Note: the PDK is modified. The flow below ran on ASAP7 with modified .lib files, in which the cells' delays, pin capacitances and power were randomly rescaled. The results are therefore not those of the original ASAP7. The other PDK files (.lef, .gds, wire RC) are unchanged.

**src/rtl/leaf_uplink_nic_if.sv**
```systemverilog
// Bundles the local request/consumer, spine link and counter signals of one leaf NIC.
// No storage; pure wiring between the leaf NIC and its environment.
// Backpressure: tx_ready/rx_ready handshakes locally; spine side is valid-only plus up_full.
interface leaf_uplink_nic_if #(
    parameter int DWIDTH = 16,
    parameter int CNT_W  = 8
);
    // local request side
    logic              tx_valid;
    logic              tx_ready;
    logic [3:0]        tx_dest_group;
    logic [1:0]        tx_dest_leaf;
    logic [9:0]        tx_payload;
    // toward the spine port input
    logic [DWIDTH-1:0] up_out_data;
    logic              up_out_valid;
    logic              up_full;
    // from the spine port output
    logic [DWIDTH-1:0] dn_in_data;
    logic              dn_in_valid;
    // local consumer side
    logic              rx_valid;
    logic              rx_ready;
    logic [9:0]        rx_payload;
    logic [3:0]        rx_src_group;
    // statistics
    logic              cnt_clr;
    logic [CNT_W-1:0]  misroute_cnt;
    logic [CNT_W-1:0]  overflow_cnt;
    logic              rx_overflow;

    // environment view: local client, consumer and spine port
    modport master (
        output tx_valid, tx_dest_group, tx_dest_leaf, tx_payload,
        output up_full, dn_in_data, dn_in_valid, rx_ready, cnt_clr,
        input  tx_ready, up_out_data, up_out_valid,
        input  rx_valid, rx_payload, rx_src_group,
        input  misroute_cnt, overflow_cnt, rx_overflow
    );

    // NIC view
    modport slave (
        input  tx_valid, tx_dest_group, tx_dest_leaf, tx_payload,
        input  up_full, dn_in_data, dn_in_valid, rx_ready, cnt_clr,
        output tx_ready, up_out_data, up_out_valid,
        output rx_valid, rx_payload, rx_src_group,
        output misroute_cnt, overflow_cnt, rx_overflow
    );
endinterface

```
**src/rtl/leaf_uplink_nic.sv**
```systemverilog
// Generic show-ahead synchronous FIFO with extra-bit pointers.
// Latency: a pushed word is visible at head_dat_o the cycle after the push.
// Backpressure: push ignored when full unless popping in the same cycle; pop ignored when empty.
module sync_fifo #(
    parameter  int WIDTH = 16,
    parameter  int DEPTH = 8,
    localparam int AW    = $clog2(DEPTH)
) (
    input  logic             clk,
    input  logic             reset,
    input  logic             push_i,
    input  logic [WIDTH-1:0] push_dat_i,
    input  logic             pop_i,
    output logic [WIDTH-1:0] head_dat_o,
    output logic [AW:0]      count_o
);
    localparam logic [AW:0] FULL_CNT = (AW+1)'(DEPTH);

    logic [WIDTH-1:0] mem_q [DEPTH];
    logic [AW:0]      wptr_q, rptr_q;
    logic             full, empty, do_push, do_pop;

    assign count_o    = wptr_q - rptr_q;
    assign full       = (count_o == FULL_CNT);
    assign empty      = (count_o == '0);
    assign do_pop     = pop_i && !empty;
    // at full, a same-cycle pop frees the slot the write lands in
    assign do_push    = push_i && (!full || do_pop);
    assign head_dat_o = mem_q[rptr_q[AW-1:0]];

    // pointer update; the MSB distinguishes full from empty
    always_ff @(posedge clk) begin
        if (reset) begin
            wptr_q <= '0;
            rptr_q <= '0;
        end else begin
            if (do_push) wptr_q <= wptr_q + 1'b1;
            if (do_pop)  rptr_q <= rptr_q + 1'b1;
        end
    end

    // storage write, contents need no reset
    always_ff @(posedge clk) begin
        if (do_push) mem_q[wptr_q[AW-1:0]] <= push_dat_i;
    end
endmodule

// Leaf NIC: formats local requests into flits for the spine, filters and buffers flits from it.
// Latency: TX request to up_out_valid 2 cycles; RX flit to rx_valid 1 cycle.
// Backpressure: TX waits on up_full; RX cannot stall and drops/counts misroutes and overflows.
module leaf_uplink_nic #(
    parameter logic [3:0] GROUP_ID   = 4'b0100,
    parameter logic [1:0] LEAF_ID    = 2'd0,
    parameter int         DWIDTH     = 16,
    parameter int         FIFO_DEPTH = 8,
    parameter int         CNT_W      = 8
) (
    input  logic               clk,
    input  logic               reset,
    leaf_uplink_nic_if.slave   bus
);
    localparam int          AW       = $clog2(FIFO_DEPTH);
    localparam logic [AW:0] FULL_CNT = (AW+1)'(FIFO_DEPTH);
    localparam logic [AW:0] ONE_CNT  = (AW+1)'(1);
    localparam int          RXW      = 14;  // dest leaf is implied by the filter, so not stored

    typedef enum logic [1:0] {ST_IDLE, ST_SEND, ST_BLOCKED} tx_state_e;

    // ---------------- TX path ----------------
    tx_state_e         state_q, state_d;
    logic              tx_push, tx_pop, tx_full, tx_empty;
    logic [AW:0]       tx_cnt;
    logic [DWIDTH-1:0] tx_flit, tx_head;
    logic              up_out_valid_q;
    logic [DWIDTH-1:0] up_out_data_q;

    assign tx_full     = (tx_cnt == FULL_CNT);
    assign tx_empty    = (tx_cnt == '0);
    assign bus.tx_ready = !tx_full;
    assign tx_push     = bus.tx_valid && !tx_full;
    assign tx_flit     = {bus.tx_dest_group, bus.tx_dest_leaf, bus.tx_payload};

    sync_fifo #(.WIDTH(DWIDTH), .DEPTH(FIFO_DEPTH)) u_tx_fifo (
        .clk        (clk),
        .reset      (reset),
        .push_i     (tx_push),
        .push_dat_i (tx_flit),
        .pop_i      (tx_pop),
        .head_dat_o (tx_head),
        .count_o    (tx_cnt)
    );

    // TX FSM state register
    always_ff @(posedge clk) begin
        if (reset) state_q <= ST_IDLE;
        else       state_q <= state_d;
    end

    // TX FSM next state; IDLE leaves on the push itself so the first pop is the next cycle
    always_comb begin
        state_d = state_q;
        case (state_q)
            ST_IDLE:    if (tx_push || !tx_empty) state_d = ST_SEND;
            ST_SEND: begin
                if (bus.up_full)                       state_d = ST_BLOCKED;
                else if (tx_push || (tx_cnt > ONE_CNT)) state_d = ST_SEND;
                else                                   state_d = ST_IDLE;
            end
            ST_BLOCKED: if (!bus.up_full) state_d = ST_SEND;
            default:    state_d = ST_IDLE;
        endcase
    end

    // TX FSM output: pop only in SEND while the spine input has room
    always_comb begin
        tx_pop = (state_q == ST_SEND) && !bus.up_full && !tx_empty;
    end

    // output register: valid pulses once per popped flit, data holds between flits
    always_ff @(posedge clk) begin
        if (reset) begin
            up_out_valid_q <= 1'b0;
            up_out_data_q  <= '0;
        end else begin
            up_out_valid_q <= tx_pop;
            if (tx_pop) up_out_data_q <= tx_head;
        end
    end

    assign bus.up_out_valid = up_out_valid_q;
    assign bus.up_out_data  = up_out_data_q;

    // ---------------- RX path ----------------
    logic             rx_match, rx_push, rx_pop, rx_full, rx_empty;
    logic             misroute_ev, overflow_ev;
    logic [AW:0]      rx_cnt;
    logic [RXW-1:0]   rx_head;
    logic [CNT_W-1:0] misroute_cnt_q, misroute_cnt_d;
    logic [CNT_W-1:0] overflow_cnt_q, overflow_cnt_d;
    logic             rx_overflow_q, rx_overflow_d;

    assign rx_full     = (rx_cnt == FULL_CNT);
    assign rx_empty    = (rx_cnt == '0);
    assign rx_match    = (bus.dn_in_data[15:12] == GROUP_ID) && (bus.dn_in_data[11:10] == LEAF_ID);
    assign rx_pop      = !rx_empty && bus.rx_ready;
    assign rx_push     = bus.dn_in_valid && rx_match && (!rx_full || rx_pop);
    assign misroute_ev = bus.dn_in_valid && !rx_match;
    assign overflow_ev = bus.dn_in_valid && rx_match && rx_full && !rx_pop;

    sync_fifo #(.WIDTH(RXW), .DEPTH(FIFO_DEPTH)) u_rx_fifo (
        .clk        (clk),
        .reset      (reset),
        .push_i     (rx_push),
        .push_dat_i ({bus.dn_in_data[15:12], bus.dn_in_data[9:0]}),
        .pop_i      (rx_pop),
        .head_dat_o (rx_head),
        .count_o    (rx_cnt)
    );

    assign bus.rx_valid     = !rx_empty;
    assign bus.rx_src_group = rx_head[13:10];
    assign bus.rx_payload   = rx_head[9:0];

    // drop statistics: saturating counters and sticky flag, clear beats a same-cycle drop
    always_comb begin
        misroute_cnt_d = misroute_cnt_q;
        overflow_cnt_d = overflow_cnt_q;
        rx_overflow_d  = rx_overflow_q | overflow_ev;
        if (misroute_ev && (misroute_cnt_q != '1)) misroute_cnt_d = misroute_cnt_q + 1'b1;
        if (overflow_ev && (overflow_cnt_q != '1)) overflow_cnt_d = overflow_cnt_q + 1'b1;
        if (bus.cnt_clr) begin
            misroute_cnt_d = '0;
            overflow_cnt_d = '0;
            rx_overflow_d  = 1'b0;
        end
    end

    // drop statistics registers
    always_ff @(posedge clk) begin
        if (reset) begin
            misroute_cnt_q <= '0;
            overflow_cnt_q <= '0;
            rx_overflow_q  <= 1'b0;
        end else begin
            misroute_cnt_q <= misroute_cnt_d;
            overflow_cnt_q <= overflow_cnt_d;
            rx_overflow_q  <= rx_overflow_d;
        end
    end

    assign bus.misroute_cnt = misroute_cnt_q;
    assign bus.overflow_cnt = overflow_cnt_q;
    assign bus.rx_overflow  = rx_overflow_q;
endmodule

```
**src/flat_wrapper.sv**
```systemverilog
// flat-port wrapper written by rule: the top's interface ports become plain ports
module leaf_uplink_nic_flat 
#(
    parameter logic [3:0] GROUP_ID   = 4'b0100,
    parameter logic [1:0] LEAF_ID    = 2'd0,
    parameter int         DWIDTH     = 16,
    parameter int         FIFO_DEPTH = 8,
    parameter int         CNT_W      = 8
)
  (clk, reset, bus_tx_valid, bus_tx_dest_group, bus_tx_dest_leaf, bus_tx_payload, bus_up_full, bus_dn_in_data, bus_dn_in_valid, bus_rx_ready, bus_cnt_clr, bus_tx_ready, bus_up_out_data, bus_up_out_valid, bus_rx_valid, bus_rx_payload, bus_rx_src_group, bus_misroute_cnt, bus_overflow_cnt, bus_rx_overflow);
  leaf_uplink_nic_if #(.DWIDTH(DWIDTH), .CNT_W(CNT_W)) bus_i ();
  input  logic clk;
  input  logic reset;
  input wire logic [$bits(bus_i.tx_valid)-1:0] bus_tx_valid;
  input wire logic [$bits(bus_i.tx_dest_group)-1:0] bus_tx_dest_group;
  input wire logic [$bits(bus_i.tx_dest_leaf)-1:0] bus_tx_dest_leaf;
  input wire logic [$bits(bus_i.tx_payload)-1:0] bus_tx_payload;
  input wire logic [$bits(bus_i.up_full)-1:0] bus_up_full;
  input wire logic [$bits(bus_i.dn_in_data)-1:0] bus_dn_in_data;
  input wire logic [$bits(bus_i.dn_in_valid)-1:0] bus_dn_in_valid;
  input wire logic [$bits(bus_i.rx_ready)-1:0] bus_rx_ready;
  input wire logic [$bits(bus_i.cnt_clr)-1:0] bus_cnt_clr;
  output wire logic [$bits(bus_i.tx_ready)-1:0] bus_tx_ready;
  output wire logic [$bits(bus_i.up_out_data)-1:0] bus_up_out_data;
  output wire logic [$bits(bus_i.up_out_valid)-1:0] bus_up_out_valid;
  output wire logic [$bits(bus_i.rx_valid)-1:0] bus_rx_valid;
  output wire logic [$bits(bus_i.rx_payload)-1:0] bus_rx_payload;
  output wire logic [$bits(bus_i.rx_src_group)-1:0] bus_rx_src_group;
  output wire logic [$bits(bus_i.misroute_cnt)-1:0] bus_misroute_cnt;
  output wire logic [$bits(bus_i.overflow_cnt)-1:0] bus_overflow_cnt;
  output wire logic [$bits(bus_i.rx_overflow)-1:0] bus_rx_overflow;
  assign bus_i.tx_valid = bus_tx_valid;
  assign bus_i.tx_dest_group = bus_tx_dest_group;
  assign bus_i.tx_dest_leaf = bus_tx_dest_leaf;
  assign bus_i.tx_payload = bus_tx_payload;
  assign bus_i.up_full = bus_up_full;
  assign bus_i.dn_in_data = bus_dn_in_data;
  assign bus_i.dn_in_valid = bus_dn_in_valid;
  assign bus_i.rx_ready = bus_rx_ready;
  assign bus_i.cnt_clr = bus_cnt_clr;
  assign bus_tx_ready = bus_i.tx_ready;
  assign bus_up_out_data = bus_i.up_out_data;
  assign bus_up_out_valid = bus_i.up_out_valid;
  assign bus_rx_valid = bus_i.rx_valid;
  assign bus_rx_payload = bus_i.rx_payload;
  assign bus_rx_src_group = bus_i.rx_src_group;
  assign bus_misroute_cnt = bus_i.misroute_cnt;
  assign bus_overflow_cnt = bus_i.overflow_cnt;
  assign bus_rx_overflow = bus_i.rx_overflow;
  leaf_uplink_nic #(.GROUP_ID(GROUP_ID), .LEAF_ID(LEAF_ID), .DWIDTH(DWIDTH), .FIFO_DEPTH(FIFO_DEPTH), .CNT_W(CNT_W)) u_core (.clk(clk), .reset(reset), .bus(bus_i));
endmodule
```
**config.mk**
```make
export PLATFORM = asap7
export DESIGN_NAME = leaf_uplink_nic_flat
export DESIGN_NICKNAME = d
export VERILOG_FILES = /design/src/rtl/leaf_uplink_nic_if.sv /design/src/rtl/leaf_uplink_nic.sv /design/src/flat_wrapper.sv
export SDC_FILE = /design/constraint.sdc
export NUM_CORES = 1
export LEC_CHECK = 0
export BC_NLDM_LIB_FILES = /design/modified/asap7sc7p5t_AO_RVT_FF_nldm_211120.lib /design/modified/asap7sc7p5t_INVBUF_RVT_FF_nldm_220122.lib /design/modified/asap7sc7p5t_OA_RVT_FF_nldm_211120.lib /design/modified/asap7sc7p5t_SIMPLE_RVT_FF_nldm_211120.lib /design/modified/asap7sc7p5t_SEQ_RVT_FF_nldm_220123.lib
export BUFFER_PORTS_ARGS = -buffer_cell BUFx2_ASAP7_75t_R
export CAP_MARGIN = 5
export CORE_UTILIZATION = 50
export CORNER = BC
export CTS_CLUSTER_DIAMETER = 25
export CTS_CLUSTER_SIZE = 12
export DETAILED_ROUTE_END_ITERATION = 8
export PLACE_DENSITY = 0.72
export SKIP_LAST_GASP = 1
export SLEW_MARGIN = 30
export SYNTH_ARGS = -nofsm -noshare
export SYNTH_HDL_FRONTEND = slang
export SYNTH_HIERARCHICAL = 1
export SYNTH_MINIMUM_KEEP_SIZE = 0
export SYNTH_SLANG_ARGS = --single-unit
```
**constraint.sdc**
```tcl
# times in ps, capacitances in fF
create_clock -name clk -period 380 [get_ports clk]
set_input_delay 76 -clock clk [delete_from_list [all_inputs] [get_ports clk]]
set_output_delay 76 -clock clk [all_outputs]
set_load 1 [all_outputs]
```
**asap7_excerpts/config.mk**
```make
# Some lines of asap7/config.mk
# A value set with ?= is a default, which the design's own settings replace.
export DONT_USE_CELLS          = *x1p*_ASAP7* *xp*_ASAP7*
export DONT_USE_CELLS          += SDF* ICG*
export IO_PLACER_H             ?= M4
export IO_PLACER_V             ?= M5
export MIN_ROUTING_LAYER       ?= M2
export MIN_CLK_ROUTING_LAYER   ?= M4
export MAX_ROUTING_LAYER       ?= M7
```
**asap7_excerpts/tech.lef**
```lef
# Some lines of asap7/lef/asap7_tech_1x_201209.lef
LAYER M1
  TYPE ROUTING ;
  DIRECTION VERTICAL ;
  PITCH 0.036 ;
  WIDTH 0.018 ;
END M1
LAYER M2
  TYPE ROUTING ;
  DIRECTION HORIZONTAL ;
  WIDTH 0.018 ;
  PITCH 0.045 0.036 ;
END M2
LAYER M3
  TYPE ROUTING ;
  DIRECTION VERTICAL ;
  PITCH 0.036 ;
  WIDTH 0.018 ;
END M3
LAYER M4
  TYPE ROUTING ;
  DIRECTION HORIZONTAL ;
  PITCH 0.048 ;
  WIDTH 0.024 ;
END M4
LAYER M5
  TYPE ROUTING ;
  DIRECTION VERTICAL ;
  PITCH 0.048 ;
  WIDTH 0.024 ;
END M5
LAYER M6
  TYPE ROUTING ;
  DIRECTION HORIZONTAL ;
  PITCH 0.064 ;
  WIDTH 0.032 ;
END M6
LAYER M7
  TYPE ROUTING ;
  DIRECTION VERTICAL ;
  PITCH 0.064 ;
  WIDTH 0.032 ;
  TYPE ROUTING ;
  DIRECTION VERTICAL ;
END M7
# Some lines of asap7/lef/asap7sc7p5t_28_R_1x_220121a.lef
SITE asap7sc7p5t
  CLASS CORE ;
  SIZE 0.054 BY 0.270 ;
END asap7sc7p5t
```
**asap7_excerpts/setRC.tcl**
```tcl
# Some lines of asap7/setRC.tcl
# Resistance in kohm and capacitance in fF, per um of wire. Final timing uses extracted values instead.
set_layer_rc -layer M2 -resistance 4.62311E-02 -capacitance 1.84542E-01
set_layer_rc -layer M3 -resistance 3.63251E-02 -capacitance 1.53955E-01
set_layer_rc -layer M4 -resistance 2.03083E-02 -capacitance 1.89434E-01
set_layer_rc -layer M5 -resistance 1.93005E-02 -capacitance 1.71593E-01
set_layer_rc -layer M6 -resistance 1.18619E-02 -capacitance 1.76146E-01
set_layer_rc -layer M7 -resistance 1.25311E-02 -capacitance 1.47030E-01
set_wire_rc -signal -resistance 3.23151E-02 -capacitance 1.73323E-01
set_wire_rc -clock -resistance 5.13971E-02 -capacitance 1.44549E-01
```
**asap7_excerpts/modified/cells.lib**
```liberty
/* Modified .lib (not the original ASAP7 values) */
/* An excerpt, not the whole library; the values are the modified ones that the flow read. It holds,
   for a selection of cell families, the type with the most total area after synthesis of run 1.
   Some cells of the worst setup path after layout of run 1 are included. Delay tables are given for
   some arcs of that path, cut to the rows and columns near its slews and loads. Where several
   tables fit an arc's edges, the slowest sets its delay; tables that set no delay on this path are
   left out. The other tables are samples, cut to their first index points. All files have the units
   and conditions of the first. Everything else is left out. */
/* /design/modified/asap7sc7p5t_AO_RVT_FF_nldm_211120.lib (modified) */
library (asap7sc7p5t_AO_RVT_FF_nldm_211120) {
  delay_model : table_lookup;
  capacitive_load_unit (1,ff);
  leakage_power_unit : "1pW";
  time_unit : "1ps";
  voltage_unit : "1V";
  input_threshold_pct_fall : 50;
  input_threshold_pct_rise : 50;
  nom_voltage : 0.77;
  output_threshold_pct_fall : 50;
  output_threshold_pct_rise : 50;
  slew_lower_threshold_pct_fall : 10;
  slew_lower_threshold_pct_rise : 10;
  slew_upper_threshold_pct_fall : 90;
  slew_upper_threshold_pct_rise : 90;
  lu_table_template (delay_template_7x7_x1) {
    variable_1 : input_net_transition;
    variable_2 : total_output_net_capacitance;
  }
  cell (AO21x1_ASAP7_75t_R) {
    area : 0.08748;
    leakage_power () {
      value : 62.3315;
    }
    pin (Y) {
      direction : output;
      function : "(A1 * A2) + (B)";
      max_capacitance : 46.08;
      timing () {
        related_pin : "A1";
        timing_sense : positive_unate;
        timing_type : combinational;
        cell_rise (delay_template_7x7_x1) {
          index_1 ("5, 10, 20");
          index_2 ("0.72, 1.44");
          values ( \
            "13.2899, 15.7416", \
            "14.2362, 16.6919", \
            "15.803, 18.3036" \
          );
        }
      }
    }
    pin (A1) {
      direction : input;
      capacitance : 0.502206;
    }
    pin (A2) {
      direction : input;
      capacitance : 0.51368;
    }
    pin (B) {
      direction : input;
      capacitance : 0.513915;
    }
  }
}
/* /design/modified/asap7sc7p5t_INVBUF_RVT_FF_nldm_220122.lib (modified) */
library (asap7sc7p5t_INVBUF_RVT_FF_nldm_211120) {
  lu_table_template (delay_template_7x7_x1) {
    variable_1 : input_net_transition;
    variable_2 : total_output_net_capacitance;
  }
  cell (BUFx2_ASAP7_75t_R) {
    area : 0.0729;
    leakage_power () {
      value : 53.9267;
    }
    pin (Y) {
      direction : output;
      function : "A";
      max_capacitance : 92.16;
      timing () {
        related_pin : "A";
        timing_sense : positive_unate;
        timing_type : combinational;
        cell_fall (delay_template_7x7_x1) {
          index_1 ("5, 10, 20, 40");
          index_2 ("1.44, 2.88, 5.76");
          values ( \
            "15.1365, 17.6342, 21.9457", \
            "16.9873, 19.487, 23.7654", \
            "20.5192, 23.0287, 27.3102", \
            "25.8918, 28.5475, 32.975" \
          );
        }
      }
    }
    pin (A) {
      direction : input;
      capacitance : 0.467404;
    }
  }
  cell (BUFx6f_ASAP7_75t_R) {
    area : 0.1458;
    pin (Y) {
      direction : output;
      function : "A";
      max_capacitance : 184.32;
      timing () {
        related_pin : "A";
        timing_sense : positive_unate;
        timing_type : combinational;
        cell_fall (delay_template_7x7_x1) {
          index_1 ("10, 20");
          index_2 ("46.08, 92.16, 184.32");
          values ( \
            "35.9803, 56.579, 97.6695", \
            "39.4515, 60.0524, 101.152" \
          );
        }
      }
    }
    pin (A) {
      direction : input;
      capacitance : 1.07986;
    }
  }
  cell (INVx1_ASAP7_75t_R) {
    area : 0.04374;
    leakage_power () {
      value : 21.5267;
    }
    pin (Y) {
      direction : output;
      function : "!A";
      max_capacitance : 46.08;
      timing () {
        related_pin : "A";
        timing_sense : negative_unate;
        timing_type : combinational;
        cell_rise (delay_template_7x7_x1) {
          index_1 ("5, 10");
          index_2 ("0.72, 1.44");
          values ( \
            "6.43508, 8.88193", \
            "8.26634, 10.9655" \
          );
        }
      }
    }
    pin (A) {
      direction : input;
      capacitance : 0.615344;
    }
  }
}
/* /design/modified/asap7sc7p5t_OA_RVT_FF_nldm_211120.lib (modified) */
library (asap7sc7p5t_OA_RVT_FF_nldm_211120) {
  lu_table_template (delay_template_7x7_x1) {
    variable_1 : input_net_transition;
    variable_2 : total_output_net_capacitance;
  }
  power_lut_template (power_template_7x7_x1) {
    variable_1 : input_transition_time;
    variable_2 : total_output_net_capacitance;
  }
  cell (OA211x2_ASAP7_75t_R) {
    area : 0.11664;
    pin (Y) {
      direction : output;
      function : "(A1 * B * C) + (A2 * B * C)";
      max_capacitance : 92.16;
      timing () {
        related_pin : "A2";
        timing_sense : positive_unate;
        timing_type : combinational;
        cell_fall (delay_template_7x7_x1) {
          index_1 ("80, 160");
          index_2 ("1.44, 2.88");
          values ( \
            "48.3992, 51.8895", \
            "62.8846, 66.6972" \
          );
        }
      }
    }
    pin (A1) {
      direction : input;
      capacitance : 0.476226;
    }
    pin (A2) {
      direction : input;
      capacitance : 0.501969;
    }
    pin (B) {
      direction : input;
      capacitance : 0.384575;
    }
    pin (C) {
      direction : input;
      capacitance : 0.39359;
    }
  }
  cell (OA21x2_ASAP7_75t_R) {
    area : 0.10206;
    leakage_power () {
      value : 53.2769;
    }
    pin (Y) {
      direction : output;
      function : "(A1 * B) + (A2 * B)";
      max_capacitance : 92.16;
      timing () {
        related_pin : "B";
        timing_sense : positive_unate;
        timing_type : combinational;
        when : "(A1 * !A2)";
        cell_fall (delay_template_7x7_x1) {
          index_1 ("10, 20");
          index_2 ("1.44, 2.88, 5.76");
          values ( \
            "16.8042, 19.3796, 23.8202", \
            "20.4977, 23.0971, 27.5662" \
          );
        }
      }
      internal_power () {
        related_pin : "B";
        when : "(!A1 * A2)";
        rise_power (power_template_7x7_x1) {
          index_1 ("5, 10");
          index_2 ("1.44, 2.88, 5.76");
          values ( \
            "0.130449, 0.136486, 0.143213", \
            "0.126904, 0.132541, 0.139625" \
          );
        }
      }
    }
    pin (A1) {
      direction : input;
      capacitance : 0.544154;
    }
    pin (A2) {
      direction : input;
      capacitance : 0.570671;
    }
    pin (B) {
      direction : input;
      capacitance : 0.559962;
    }
  }
}
/* /design/modified/asap7sc7p5t_SIMPLE_RVT_FF_nldm_211120.lib (modified) */
library (asap7sc7p5t_SIMPLE_RVT_FF_nldm_250407) {
  lu_table_template (delay_template_7x7) {
    variable_1 : input_net_transition;
    variable_2 : total_output_net_capacitance;
  }
  power_lut_template (power_template_7x7) {
    variable_1 : input_transition_time;
    variable_2 : total_output_net_capacitance;
  }
  cell (AND2x2_ASAP7_75t_R) {
    area : 0.08748;
    cell_leakage_power : 82.2506;
    leakage_power () {
      value : 82.2506;
    }
    pin (Y) {
      direction : output;
      function : "(A * B)";
      max_capacitance : 92.16;
      timing () {
        related_pin : "A";
        timing_sense : positive_unate;
        timing_type : combinational;
        cell_rise (delay_template_7x7) {
          index_1 ("5, 10, 20");
          index_2 ("1.44, 2.88, 5.76");
          values ( \
            "17.885, 20.9474, 26.2301", \
            "19.0787, 22.1382, 27.414", \
            "21.2092, 24.285, 29.5763" \
          );
        }
      }
    }
    pin (A) {
      direction : input;
      capacitance : 0.51463;
    }
    pin (B) {
      direction : input;
      capacitance : 0.52508;
    }
  }
  cell (FAx1_ASAP7_75t_R) {
    area : 0.20412;
    cell_leakage_power : 66.8978;
    leakage_power () {
      value : 66.8978;
    }
    pin (CON) {
      direction : output;
      function : "(!A * !B) + (!A * !CI) + (!B * !CI)";
      max_capacitance : 46.08;
      timing () {
        related_pin : "A";
        timing_sense : negative_unate;
        timing_type : combinational;
        cell_rise (delay_template_7x7) {
          index_1 ("5, 10, 20");
          index_2 ("0.72, 1.44, 2.88");
          values ( \
            "21.3501, 27.0955, 38.4601", \
            "23.4086, 29.1734, 40.5717", \
            "27.1743, 32.9387, 44.3658" \
          );
        }
      }
    }
    pin (SN) {
      direction : output;
      function : "(A * B * !CI) + (A * !B * CI) + (!A * B * CI) + (!A * !B * !CI)";
      max_capacitance : 46.08;
    }
    pin (A) {
      direction : input;
      capacitance : 1.69592;
    }
    pin (B) {
      direction : input;
      capacitance : 1.86084;
    }
    pin (CI) {
      direction : input;
      capacitance : 1.37057;
    }
  }
  cell (NAND2x1_ASAP7_75t_R) {
    area : 0.08748;
    cell_leakage_power : 35.7812;
    leakage_power () {
      value : 35.7812;
    }
    pin (Y) {
      direction : output;
      function : "(!A) + (!B)";
      max_capacitance : 46.08;
      timing () {
        related_pin : "A";
        timing_sense : negative_unate;
        timing_type : combinational;
        cell_rise (delay_template_7x7) {
          index_1 ("5, 10, 20");
          index_2 ("0.72, 1.44");
          values ( \
            "7.13454, 8.97662", \
            "8.64246, 10.4955", \
            "11.3108, 13.5156" \
          );
        }
      }
      internal_power () {
        related_pin : "B";
        rise_power (power_template_7x7) {
          index_1 ("5, 10");
          index_2 ("0.72, 1.44, 2.88");
          values ( \
            "0.163165, 0.178392, 0.192325", \
            "0.148816, 0.162027, 0.177394" \
          );
        }
      }
    }
    pin (A) {
      direction : input;
      capacitance : 0.917133;
    }
    pin (B) {
      direction : input;
      capacitance : 0.918467;
    }
  }
  cell (NOR2x1_ASAP7_75t_R) {
    area : 0.08748;
    cell_leakage_power : 34.4047;
    leakage_power () {
      value : 34.4047;
    }
    pin (Y) {
      direction : output;
      function : "(!A * !B)";
      max_capacitance : 46.08;
      timing () {
        related_pin : "A";
        timing_sense : negative_unate;
        timing_type : combinational;
        cell_rise (delay_template_7x7) {
          index_1 ("5, 10");
          index_2 ("0.72, 1.44");
          values ( \
            "8.9924, 11.496", \
            "10.6076, 13.1912" \
          );
        }
      }
    }
    pin (A) {
      direction : input;
      capacitance : 1.08944;
    }
    pin (B) {
      direction : input;
      capacitance : 1.10419;
    }
  }
  cell (OR2x2_ASAP7_75t_R) {
    area : 0.08748;
    cell_leakage_power : 45.9236;
    leakage_power () {
      value : 45.9236;
    }
    pin (Y) {
      direction : output;
      function : "(A) + (B)";
      max_capacitance : 92.16;
    }
    pin (A) {
      direction : input;
      capacitance : 0.539672;
    }
    pin (B) {
      direction : input;
      capacitance : 0.537719;
    }
  }
  cell (OR3x1_ASAP7_75t_R) {
    area : 0.08748;
    pin (Y) {
      direction : output;
      function : "(A) + (B) + (C)";
      max_capacitance : 46.08;
      timing () {
        related_pin : "C";
        timing_sense : positive_unate;
        timing_type : combinational;
        cell_fall (delay_template_7x7) {
          index_1 ("5, 10, 20");
          index_2 ("0.72, 1.44");
          values ( \
            "19.5506, 22.092", \
            "20.4262, 22.9666", \
            "22.1118, 24.6406" \
          );
        }
      }
    }
    pin (A) {
      direction : input;
      capacitance : 0.614473;
    }
    pin (B) {
      direction : input;
      capacitance : 0.576396;
    }
    pin (C) {
      direction : input;
      capacitance : 0.607492;
    }
  }
  cell (XNOR2x2_ASAP7_75t_R) {
    area : 0.16038;
    cell_leakage_power : 80.2698;
    leakage_power () {
      value : 80.2698;
    }
    pin (Y) {
      direction : output;
      function : "(A * B) + (!A * !B)";
      max_capacitance : 92.16;
      timing () {
        related_pin : "A";
        timing_sense : non_unate;
        timing_type : combinational;
        cell_rise (delay_template_7x7) {
          index_1 ("5, 10");
          index_2 ("1.44, 2.88, 5.76");
          values ( \
            "23.2235, 25.763, 30.3223", \
            "24.5176, 27.0631, 31.6178" \
          );
        }
      }
    }
    pin (A) {
      direction : input;
      capacitance : 1.14717;
    }
    pin (B) {
      direction : input;
      capacitance : 1.0752;
    }
  }
}
/* /design/modified/asap7sc7p5t_SEQ_RVT_FF_nldm_220123.lib (modified) */
library (asap7sc7p5t_SEQ_RVT_FF_nldm_220123) {
  lu_table_template (delay_template_7x7) {
    variable_1 : input_net_transition;
    variable_2 : total_output_net_capacitance;
  }
  power_lut_template (passive_power_template_7x1) {
    variable_1 : input_transition_time;
  }
  cell (DFFHQNx1_ASAP7_75t_R) {
    area : 0.2916;
    leakage_power () {
      value : 88.9118;
    }
    pin (QN) {
      direction : output;
      function : "IQN";
      max_capacitance : 46.08;
      timing () {
        related_pin : "CLK";
        timing_sense : non_unate;
        timing_type : rising_edge;
        cell_fall (delay_template_7x7) {
          index_1 ("5, 10, 20");
          index_2 ("0.72, 1.44, 2.88");
          values ( \
            "28.6767, 31.8522, 36.9933", \
            "30.0339, 33.2122, 38.3545", \
            "32.4503, 35.6295, 40.7664" \
          );
        }
      }
    }
    pin (CLK) {
      direction : input;
      capacitance : 0.495909;
      internal_power () {
        when : "(!D * !QN)";
        fall_power (passive_power_template_7x1) {
          index_1 ("5, 10");
          values ( \
            "0.569352, 0.564756" \
          );
        }
      }
    }
    pin (D) {
      direction : input;
      capacitance : 0.590282;
    }
    ff (IQN,IQNN) {
      clocked_on : "CLK";
      next_state : "!D";
    }
  }
}
```
Results with the modified .lib:
# ---- Use of the excerpt's cells after synthesis of run 1
# cell_type n area_um2
set synth_cell_usage {}
lappend synth_cell_usage {DFFHQNx1 298 86.897}
lappend synth_cell_usage {NAND2x1 342 29.918}
lappend synth_cell_usage {OA21x2 280 28.577}
lappend synth_cell_usage {OA211x2 116 13.530}
lappend synth_cell_usage {INVx1 157 6.867}
lappend synth_cell_usage {BUFx2 79 5.759}
lappend synth_cell_usage {AO21x1 51 4.461}
lappend synth_cell_usage {OR2x2 51 4.461}
lappend synth_cell_usage {OR3x1 48 4.199}
lappend synth_cell_usage {BUFx6f 26 3.791}
lappend synth_cell_usage {XNOR2x2 10 1.604}
lappend synth_cell_usage {AND2x2 16 1.400}
lappend synth_cell_usage {NOR2x1 12 1.050}
lappend synth_cell_usage {FAx1 2 0.408}
lappend synth_cell_usage {{other types (24)} 135 15.921}
lappend synth_cell_usage {total 1623 208.844}

# ---- Slew, load and delay along the final worst setup path of run 1
# Loads are pin plus wire capacitance. Wire resistance can move a delay away from a plain table lookup.
dict set report layout_launch {
  kind {reg-to-output}
  launch_clock_arrival_ps 81.9
}
# cell_type arc edge_in_out input_wire_delay_ps in_slew_ps load_fF arc_delay_ps
set layout_path_arcs {}
lappend layout_path_arcs {DFFHQNx1 CLK->QN rise->fall 0.0 14.6 2.00 36.2}
lappend layout_path_arcs {BUFx6f A->Y fall->fall 0.1 18.5 56.49 26.3}
lappend layout_path_arcs {OA211x2 A2->Y fall->fall 36.4 124.5 0.80 54.8}
lappend layout_path_arcs {OR3x1 C->Y fall->fall 0.1 14.0 1.14 22.5}
lappend layout_path_arcs {OA21x2 B->Y fall->fall 0.2 12.3 2.56 19.4}
lappend layout_path_arcs {BUFx2 A->Y fall->fall 0.7 14.0 1.14 17.9}
dict set report layout_path_end {
  arrival_time_ps 296.6
  required_ps 304.0
  setup_slack_ps 7.4
}

Results with the modified .lib:
==> metrics.cfg, run 1 <==
[status]
status = complete, no violations

[placed_design]
gp_congestion = 0.536
preCtsSetupSlack_ps = 6.43
post-dp-hpwl_microns = 2520
port_buffers = 88

[clocking]
cts_buffer_depth = 3
clock_latency_ps = 83
clk_pin_slew_ps = 15
cts_sinks = 298
cts-hold-fix-buffers = 0
clockRootBuffer = BUFx4
htreeDepth = 1
cts_tree = done
cts_buffers = 28

[synth]
synth_common_cells = NAND2x1 (342), DFFHQNx1 (298), OA21x2 (280)
synthCells = 1623
ys.flop_type = DFFHQNx1
synth_cell_types = 38
synth-seq-cells = 298
yosysSeqAreaShare_pct = 41.6
yosys_warnings = 35
synth_area_leaders = DFFHQNx1 (42%), NAND2x1 (14%), OA21x2 (14%), OA211x2 (6.5%), INVx1 (3.3%)
synth_largest_area_cell = DFFHQNx1
ys_async_sr_fraction_pct = 0
synth_fp_nets = 1664
netlist.area_leader.share_pct = 41.6
synth.most_common_cell = NAND2x1
syn_avg_cell_area_sq_um = 0.129
synth_area_sq_um = 209

[timing]
rsz0062_at_grt = yes
fin_crit_sh_pct = 98.1
finalHoldViolations = 0
setup_slack_ps = 7.37
setup_tns_ps = 0
period_minus_slack_ps = 373
setup_viol = 0
tightest_slew_ps = 215
max_slew_margin_pct = 32.9
finClkSkew_ps = 5.22
max_freq_mhz = 2680
slew_viol_final = 0

[die]
rows = 75
coreArea_sq_um = 412
start_util_pct = 50.7
fp.dieH_microns = 22.4
die-area_sq_um = 503
die_w_microns = 22.4
io_pins = 89

[detailed_routing]
vias_per_cell = 7.28
vias = 13200
drt_iter0_drc = 272
antenna_left = 0
drt-total-wl_microns = 3800
drc = 0
drtPass1Iterations = 4
drt-wirelength-per-cell_microns = 2.10

[critical_path]
path_max_fanout = 70
rrSetupSlack_ps = 17
crit_arrival_ps = 297
worstSetupPathType = flop to primary output
worstSetupEndpointType = primary output
startpoint_type = flop
regToRegEndpoint = u_core/u_tx_fifo/mem_q[7][5]
crit_required_ps = 304
rr_startpoint = u_core/u_tx_fifo/rptr_q[0]
r2r_cells = 14

[final_layout]
n_antenna_cell = 0
layout.nets = 1698
drive_above_1_share_pct = 40.6
synthToLayoutAreaGrowth_pct = 3.92

[worst_hold_path]
whs_path_depth = 2
min_from = bus_up_full
whs_endpoint = u_core/state_q[1]
hp-class = primary input to flop

[global_route]
grtUsageTotal_pct = 8.86
grt.overflow.total = 0
grt_pass1_wl_microns = 5960
grt_pass1_vias = 11900
grt_start_max_net_pins = 81

[pwr]
total_power_w = 0.00219
ir_drop_mv = 2.79
p_leak_nw = 84.5
powerDensity_mw_per_mm2 = 10100

[job]
maxCapViolations = 0

[per-stage QoR]
step | instance area [sq um] | cells | util, % | hold WS [ps]
6_report | 217 | 1807 | 52.6 | 10.3
3_5_place_dp | 212 | 1773 | 51.3 | 32.9
3_3_place_gp | 212 | 1773 | 51.3 | 32.5
2_1_floorplan | 209 | 1623 | - | 31.5
5_1_grt | 217 | 1807 | 52.6 | 3.91
4_1_cts | 217 | 1804 | 52.6 | 5.64
[area by class of cell]
class                           instances  area (sq um)
Inverter                              159          7.04
Multi-Input combinational cell       1031           102
Tap cell                              150          4.37
Sequential cell                       298          86.9
Timing Repair Buffer                  139          11.7
Fill cell                            2072           195
Clock buffer                           30          5.00
[worst max-delay path, cell delays in order (launching register included)]
cell	delay [ps]
DFFHQNx1	36
BUFx6f	26
OA211x2	55
OR3x1	23
OA21x2	19
BUFx2	18
[per-layer routing]
layer | routed length [microns] | vias to the layer above | global-route usage, %
M1 | - | 5348 | -
M2 | 1590 | 7186 | 21.4
M3 | 1880 | 523 | 18.4
M4 | 226 | 97 | 1.68
M5 | 99 | 0 | 1.60
M6 | 0 | 0 | 0
M7 | 0 | - | 0
[layout by cell type, fill, tap and decap left out, types with 16 or more instances in the layout]
cell and count:
NAND2x1 342, DFFHQNx1 298, OA21x2 280, INVx1 153, OA211x2 116, BUFx2 87, OR2x2 51, AO21x1 51
OR3x1 48, OAI21x1 40, BUFx3 38, BUFx8 26, AND2x2 16
[flip-flops by register name (all words and copies together) (netlist names), named ones only]
register                 count
u_core/bus.misroute_cnt      8
u_core/bus.overflow_cnt      8
u_core/bus.rx_overflow       1
u_core/bus.up_out_data      16
u_core/bus.up_out_valid      1
u_core/state_q               2
u_core/u_rx_fifo/mem_q     112
u_core/u_rx_fifo/rptr_q      4
u_core/u_rx_fifo/wptr_q      4
u_core/u_tx_fifo/mem_q     128
u_core/u_tx_fifo/rptr_q      4
u_core/u_tx_fifo/wptr_q      4
[how the worst max path moves through the flow]
stage	cells past startpoint	slack (ps)	endpoint
after CTS	5	3	bus_rx_payload[0]
after detailed placement	14	6	u_core/u_tx_fifo/mem_q[7][5]
after floorplan	16	3	u_core/u_tx_fifo/mem_q[7][10]
after global placement	14	13	u_core/u_tx_fifo/mem_q[7][7]
final	5	7	bus_rx_payload[0]
after global routing	8	-0.5	bus_tx_ready
[logic make-up after synthesis]
| group | synth area share [%] |
|---|---|
| flip-flops | 41.6 |
| AO/OA/AOI/OAI | 25.4 |
| AND/OR/NAND/NOR | 21.5 |
| adder cells (fa/ha/maj) | 0.195 |
| XOR/XNOR | 1.82 |
| buffers and inverters | 9.52 |
[what timing repair did]
action,4_1_cts,5_1_grt
pin swaps,1,6
endpoints found under the setup margin,2,10
setup buffers,1,3
resized for setup,2,4
[power by group]
group	switching, W	total [W]	leakage [nW]	internal, W
logic	0.000193	0.000407	57.8	0.000214
registers	0.0000935	0.00120	24.0	0.00111
clock network	0.000358	0.000578	2.68	0.000220
Power figures use the tool's default switching activity.
==> run 2, diff against run 1 <==
--- a/config.mk
+++ b/config.mk
@@ -6,14 +6,15 @@
 export NUM_CORES = 1
 export LEC_CHECK = 0
 export BC_NLDM_LIB_FILES = /design/modified/asap7sc7p5t_AO_RVT_FF_nldm_211120.lib /design/modified/asap7sc7p5t_INVBUF_RVT_FF_nldm_220122.lib /design/modified/asap7sc7p5t_OA_RVT_FF_nldm_211120.lib /design/modified/asap7sc7p5t_SIMPLE_RVT_FF_nldm_211120.lib /design/modified/asap7sc7p5t_SEQ_RVT_FF_nldm_220123.lib
-export BUFFER_PORTS_ARGS = -buffer_cell BUFx2_ASAP7_75t_R
 export CAP_MARGIN = 5
 export CORE_UTILIZATION = 50
 export CORNER = BC
 export CTS_CLUSTER_DIAMETER = 25
 export CTS_CLUSTER_SIZE = 12
 export DETAILED_ROUTE_END_ITERATION = 8
-export PLACE_DENSITY = 0.72
+export DONT_BUFFER_PORTS = 1
+export GPL_ROUTABILITY_DRIVEN = 0
+export PLACE_DENSITY = 0.7
 export SKIP_LAST_GASP = 1
 export SLEW_MARGIN = 30
 export SYNTH_ARGS = -nofsm -noshare
Results with the modified .lib:
==> run 2 against run 1 <==
Utilization decreased by 1.1 points. Clock skew increased by 0.29 ps. Final cell count decreased by 3.5%. Setup slack improved by 3.6 ps. Sequential cell count unchanged. Via count decreased by 1.7%. Non-clock buffer count decreased by 63. Maximum frequency increased by 0.96%. Critical path depth decreased by 1. Critical path type unchanged. Largest cell class unchanged. Largest power group unchanged.
==> metrics.cfg, run 2 (same netlist as run 1, synthesis figures left out) <==
[final_layout]
drive_above_1_share_pct = 38.1  ; -2.4 points
layout_common_cells = NAND2x1 (342), DFFHQNx1 (298), OA21x2 (280)
n_antenna_cell = 0  ; unchanged
layout.nets = 1635  ; -3.7%
layout.cells.non_filler = 1744  ; -3.5%
largest_reg_flops = 128  ; unchanged
synthToLayoutAreaGrowth_pct = 1.70
design_area_sq_um = 212  ; -2.1%
mostFrequentLayoutCell = NAND2x1

[placed_design]
dpl_cell_area_sq_um = 205  ; -3.1%
port_buffers = 0  ; -100%
post-dp-hpwl_microns = 2440  ; -2.9%
preCtsSetupSlack_ps = 12.8  ; +6.34 ps
dp_cells = 1682  ; -5.1%

[pwr]
powerDensity_mw_per_mm2 = 10200  ; +1.4%
p_leak_nw = 81.7  ; -3.3%
ir_drop_mv = 2.89  ; +3.9%
total_power_w = 0.00217  ; -0.82%

[detailed_routing]
vias_per_cell = 7.41  ; +1.8%
drt-wirelength-per-cell_microns = 2.14  ; +1.7%
vias = 12900  ; -1.7%
drtPass1Iterations = 4  ; unchanged
drc = 0  ; unchanged
antenna_left = 0  ; unchanged
drt-total-wl_microns = 3730  ; -1.8%
drt_iter0_drc = 265  ; -2.6%

[clocking]
postCtsSetupBuffers = 0  ; -1
cts_buffer_depth = 3  ; unchanged
clock_latency_ps = 83  ; about the same
htreeDepth = 1  ; unchanged
cts_sinks = 298  ; unchanged
clockRootBuffer = BUFx4
cts_buffers = 28  ; unchanged
cts_tree = done
clk_pin_slew_ps = 15  ; about the same

[critical_path]
crit_path_top_delay_cell = OA211x2
worstSetupEndpointType = primary output
rr_startpoint = u_core/u_tx_fifo/rptr_q[0]
cpPeakStageDelay_ps = 70  ; +15 ps
worstSetupPathType = flop to primary output
path_max_fanout = 56  ; -20%
crit_arrival_ps = 293  ; -4 ps
startpoint_type = flop
crit_required_ps = 304  ; about the same
crit_chain = BUFx3, OA211x2, OR3x1, OA21x2

[timing]
worst_hold_slack_ps = 8.24  ; -2.06 ps
tightest_slew_ps = 230  ; +15.5 ps
finClkSkew_ps = 5.51  ; +0.289 ps
finalHoldViolations = 0  ; unchanged
slew_viol_final = 0  ; unchanged
setup_viol = 0  ; unchanged
max_slew_margin_pct = 28.0  ; -4.8 points
setup_slack_ps = 10.9  ; +3.56 ps
fin_crit_sh_pct = 97.1  ; -0.94 points
period_minus_slack_ps = 369  ; -3.56 ps
rsz0062_at_grt = yes
max_freq_mhz = 2710  ; +0.96%

[global_route]
grt_start_max_net_pins = 81  ; unchanged
grt.overflow.total = 0  ; unchanged
grt_pass1_vias = 11800  ; -1.1%
grtUsageTotal_pct = 8.77  ; -0.097 points
grt_pass1_wl_microns = 5880  ; -1.3%

[die]
die-area_sq_um = 503  ; unchanged
coreArea_sq_um = 412  ; unchanged
start_util_pct = 50.7  ; unchanged
rows = 75  ; unchanged
io_pins = 89  ; unchanged
fp.dieH_microns = 22.4  ; unchanged
die_w_microns = 22.4  ; unchanged

[job]
maxCapViolations = 0  ; unchanged

[worst_hold_path]
hp-class = primary input to flop
min_from = reset

[status]
status = complete, no violations

==> run 2: cell count changes in the layout (fill, tap and decap cells not counted), sizes merged <==
cell	change
BUF	-63
==> run 2: worst paths after layout <==
| check | endpoint | slack, ps | depth (start not counted) |
|---|---|---|---|
| setup / recovery | bus_rx_payload[9] | 11 | 4 |
| hold / removal | u_core/bus.up_out_valid | 8 | 2 |
| setup reg to reg | u_core/u_tx_fifo/mem_q[7][8] | 17 | 14 |
| hold reg to reg | u_core/bus.rx_overflow | 34 | 1 |
==> run 2: report_power, final <==
| part | internal, W | total, W | switching [W] |
|---|---|---|---|
| sequential | 0.00111 | 0.00120 | 0.0000923 |
| clock | 0.000220 | 0.000576 | 0.000356 |
| combinational | 0.000205 | 0.000392 | 0.000187 |
==> run 2: layer usage <==
| metal | up-vias | GRT usage, % | share of wire [%] | wire (microns) |
|---|---|---|---|---|
| M3 | 495 | 18.2 | 49 | 1810 |
| M2 | 7112 | 20.9 | 42 | 1560 |
| M1 | 5224 | - | - | - |
| M4 | 99 | 1.89 | 6.9 | 257 |
| M5 | 0 | 1.56 | 2.7 | 102 |
| M6 | 0 | 0 | 0 | 0 |
| M7 | - | 0 | 0 | 0 |
==> run 2: critical path, delay by kind of cell, from the launching register on <==
| family | cells | cell delay, ps |
|---|---|---|
| AOI/OAI and AO/OA | 2 | 86 |
| buffers and inverters | 1 | 39 |
| DFF | 1 | 34 |
| and+or+nand+nor | 1 | 21 |
==> run 2: cell type report <==
cell class,count,area [sq um]
Inverter,159,7.03
Clock buffer,30,5.00
Tap cell,150,4.37
Sequential cell,298,86.9
Fill cell,2064,200
Timing Repair Buffer,76,7.04
Multi-Input combinational cell,1031,102
==> run 2: timing repair <==
item                       in CTS  in global routing
gates resized for setup         0                  4
hold buffers                   32                  0
hold endpoints to repair      242                  0
setup endpoints to repair       0                 18
==> run 2: metrics by stage <==
step                utilization, %  setup TNS, ps
finish                        51.5              0
global route                  51.5          -2.47
CTS                           51.5              0
detailed placement            49.7              0
global placement              49.7              0
floorplan                        -              0
==> run 3, diff against run 2 <==
--- a/config.mk
+++ b/config.mk
@@ -19,6 +19,4 @@
 export SLEW_MARGIN = 30
 export SYNTH_ARGS = -nofsm -noshare
 export SYNTH_HDL_FRONTEND = slang
-export SYNTH_HIERARCHICAL = 1
-export SYNTH_MINIMUM_KEEP_SIZE = 0
 export SYNTH_SLANG_ARGS = --single-unit
Results with the modified .lib:
==> run 3 against run 2 <==
Critical path depth stayed put. Synthesized area fell by 2.4%. Synthesized cell count rose by 0.31%. Wire length increased by 5.8%. Clock skew is 0.42 ps higher. Critical path type unchanged.
==> metrics.cfg, run 3 <==
[status]
status = complete, no violations

[die]
fp.dieH_microns = 22.2  ; -1.1%
die_w_microns = 22.2  ; -1.1%
coreArea_sq_um = 402  ; -2.4%
rows = 74  ; -1.3%
die-area_sq_um = 493  ; -2.1%
start_util_pct = 50.7  ; about the same
io_pins = 89  ; unchanged

[final_layout]
layout_common_cells = NAND2x1 (295), DFFHQNx1 (293), INVx1 (202)
synthToLayoutAreaGrowth_pct = 3.12
layout.nets = 1655  ; +1.2%
n_antenna_cell = 0  ; unchanged
mostFrequentLayoutCell = NAND2x1
fillers = 2008  ; -2.7%
drive_above_1_share_pct = 31.0  ; -7.1 points
largest_reg_flops = 128  ; unchanged

[detailed_routing]
drt-total-wl_microns = 3950  ; +5.8%
antenna_left = 0  ; unchanged
vias_per_cell = 7.46  ; +0.67%
vias = 13200  ; +1.8%
drtPass1Iterations = 4  ; unchanged
drc = 0  ; unchanged
drt_iter0_drc = 336  ; +27%
drt-wirelength-per-cell_microns = 2.24  ; +4.6%

[global_route]
grt_pass1_vias = 11800  ; +0.36%
grt_pass1_wl_microns = 6040  ; +2.7%
grtUsageTotal_pct = 9.45  ; +0.69 points
grt_start_max_net_pins = 101  ; +25%
grt.overflow.total = 0  ; unchanged

[pwr]
p_leak_nw = 81.3  ; -0.46%
power_frac_clock_pct = 23.2  ; -3.4 points
p_int_w = 0.00167  ; +9.1%
swShare_pct = 32.7  ; +3.4 points
switchingPower_w = 0.000813  ; +28%
p_seq_share_pct = 49.8  ; -5.5 points
powerDensity_mw_per_mm2 = 11800  ; +16%
pwr-share-comb_pct = 27.0  ; +8.9 points
ir_drop_mv = 3.90  ; +35%
total_power_w = 0.00249  ; +15%

[critical_path]
rr_startpoint = u_core.u_rx_fifo.rptr_q[0]
crit_arrival_ps = 291  ; -2 ps
rrSetupSlack_ps = 37  ; +20 ps
path_max_fanout = 59  ; +5.4%
worstSetupEndpointType = primary output
r2r_cells = 11  ; -3
worstSetupPathType = flop to primary output
regToRegEndpoint = u_core.u_rx_fifo.mem_q[7][6]
startpoint_type = flop
crit_required_ps = 304  ; about the same

[synth]
yosysSeqAreaShare_pct = 42.2  ; +0.57 points
synthCells = 1628  ; +0.31%
synth_largest_area_cell = DFFHQNx1
synth_area_leaders = DFFHQNx1 (42%), NAND2x1 (13%), OA21x2 (8.1%), OA211x2 (6.5%), AO21x1 (4.4%)
synth-seq-cells = 295  ; -1.0%
yosys_warnings = 1  ; -97%
synth_common_cells = DFFHQNx1 (295), NAND2x1 (295), INVx1 (203)
netlist.area_leader.share_pct = 42.2  ; +0.57 points
syn_avg_cell_area_sq_um = 0.125  ; -2.7%
ys_async_sr_fraction_pct = 0  ; unchanged
ys.flop_type = DFFHQNx1
synth_area_sq_um = 204  ; -2.4%
synth_cell_types = 37  ; -2.6%
synth_fp_nets = 1669  ; +0.30%

[clocking]
htreeDepth = 1  ; unchanged
cts_sinks = 295  ; -1.0%
clockRootBuffer = BUFx4
cts_tree = done
cts_buffer_depth = 3  ; unchanged
clock_latency_ps = 84  ; about the same
clk_pin_slew_ps = 15  ; about the same
cts_buffers = 28  ; unchanged

[timing]
period_minus_slack_ps = 367  ; -2.48 ps
slew_viol_final = 0  ; unchanged
finClkSkew_ps = 5.93  ; +0.422 ps
max_freq_mhz = 2730  ; +0.68%
tightest_slew_ps = 199  ; -31.1 ps
setup_viol = 0  ; unchanged
setup_tns_ps = 0  ; unchanged
finalHoldViolations = 0  ; unchanged
max_slew_margin_pct = 37.8  ; +9.7 points
fin_crit_sh_pct = 96.5  ; -0.65 points
rsz0062_at_grt = no

[placed_design]
port_buffers = 0  ; unchanged
post-dp-hpwl_microns = 2440  ; about the same

[worst_hold_path]
hp-class = primary input to flop
whs_path_depth = 2  ; unchanged
whs_endpoint = u_core.u_tx_fifo.mem_q[6][13]
min_from = bus_tx_dest_group[1]

[job]
maxCapViolations = 0  ; unchanged

## run 3: area by class of cell
cell class / instances / area (sq um) / area share (%)
Multi-Input combinational cell: 989 / 97.7 / 46.5
Sequential cell: 295 / 86.1 / 40.9
Inverter: 208 / 9.26 / 4.40
Timing Repair Buffer: 92 / 7.93 / 3.77
Clock buffer: 30 / 4.93 / 2.34
Tap cell: 148 / 4.32 / 2.05
Clock inverter: 1 / 0.0875 / 0.0416
## run 3: layer usage
layer / wire length, microns / part of all wire, % / vias to the layer above / track usage [%]
M3: 1930 / 49 / 609 / 19.7
M2: 1560 / 40 / 7186 / 22.3
M7: 0 / 0 / - / 0
M1: - / - / 5265 / -
M6: 0 / 0 / 0 / 0
M5: 90 / 2.3 / 0 / 1.70
M4: 363 / 9.2 / 98 / 2.14
## run 3: cells by family (layout without fill, tap and decap cells)
logic type      after synthesis  in the layout  share of synthesized area (%)
compound gates              412            412                           21.7
fa+ha+maj                     3              3                          0.265
xor+xnor                     24             24                           1.89
flops                       295            295                           42.2
buf+inv                     344            331                           9.90
simple gates                550            550                           24.1
## run 3: per-stage QoR
step | cells | setup slack [ps] | util, % | hold WS (ps) | cell area (sq um)
3_5_place_dp | 1678 | 36.4 | 50.0 | 29.3 | 201
3_3_place_gp | 1678 | 40.5 | 50.0 | 29.2 | 201
5_1_grt | 1763 | 1.17 | 52.3 | 0.0277 | 210
4_1_cts | 1738 | 4.76 | 51.8 | 0.345 | 208
6_report | 1763 | 13.4 | 52.3 | 6.25 | 210
2_1_floorplan | 1628 | 49.8 | - | 28.3 | 204
## run 3: worst max path at each step
stage,end,start,slack [ps]
4_1_cts,bus_tx_ready,u_core.u_tx_fifo.rptr_q[1],5
5_1_grt,bus_tx_ready,u_core.u_tx_fifo.rptr_q[1],1
2_1_floorplan,u_core.u_rx_fifo.mem_q[7][5],u_core.u_rx_fifo.wptr_q[1],50
3_3_place_gp,u_core.u_rx_fifo.mem_q[7][6],u_core.u_rx_fifo.rptr_q[0],41
3_5_place_dp,u_core.u_rx_fifo.mem_q[7][8],u_core.u_rx_fifo.rptr_q[0],36
6_report,bus_rx_src_group[2],flop,13
## run 3: timing repair
action / CTS / global route
setup buffers: 0 / 2
setup endpoints to repair: 0 / 7
hold buffers: 29 / 23
hold endpoints to repair: 148 / 50
resized for setup: 0 / 2
## run 3: worst max-delay path, stage by stage, from the launching register on
cell and delay, ps:
DFFHQNx1 36, BUFx3 48, OA211x2 66, OR3x1 21, OA21x2 18
## run 3: power by group through the flow
stage	clock [W]	combinational [W]	sequential, W
2_1_floorplan	0	0.000603	0.00126
3_3_place_gp	0	0.000645	0.00127
3_5_place_dp	0	0.000650	0.00127
4_1_cts	0.000587	0.000666	0.00124
5_1_grt	0.000624	0.000715	0.00125
6_report	0.000576	0.000671	0.00124
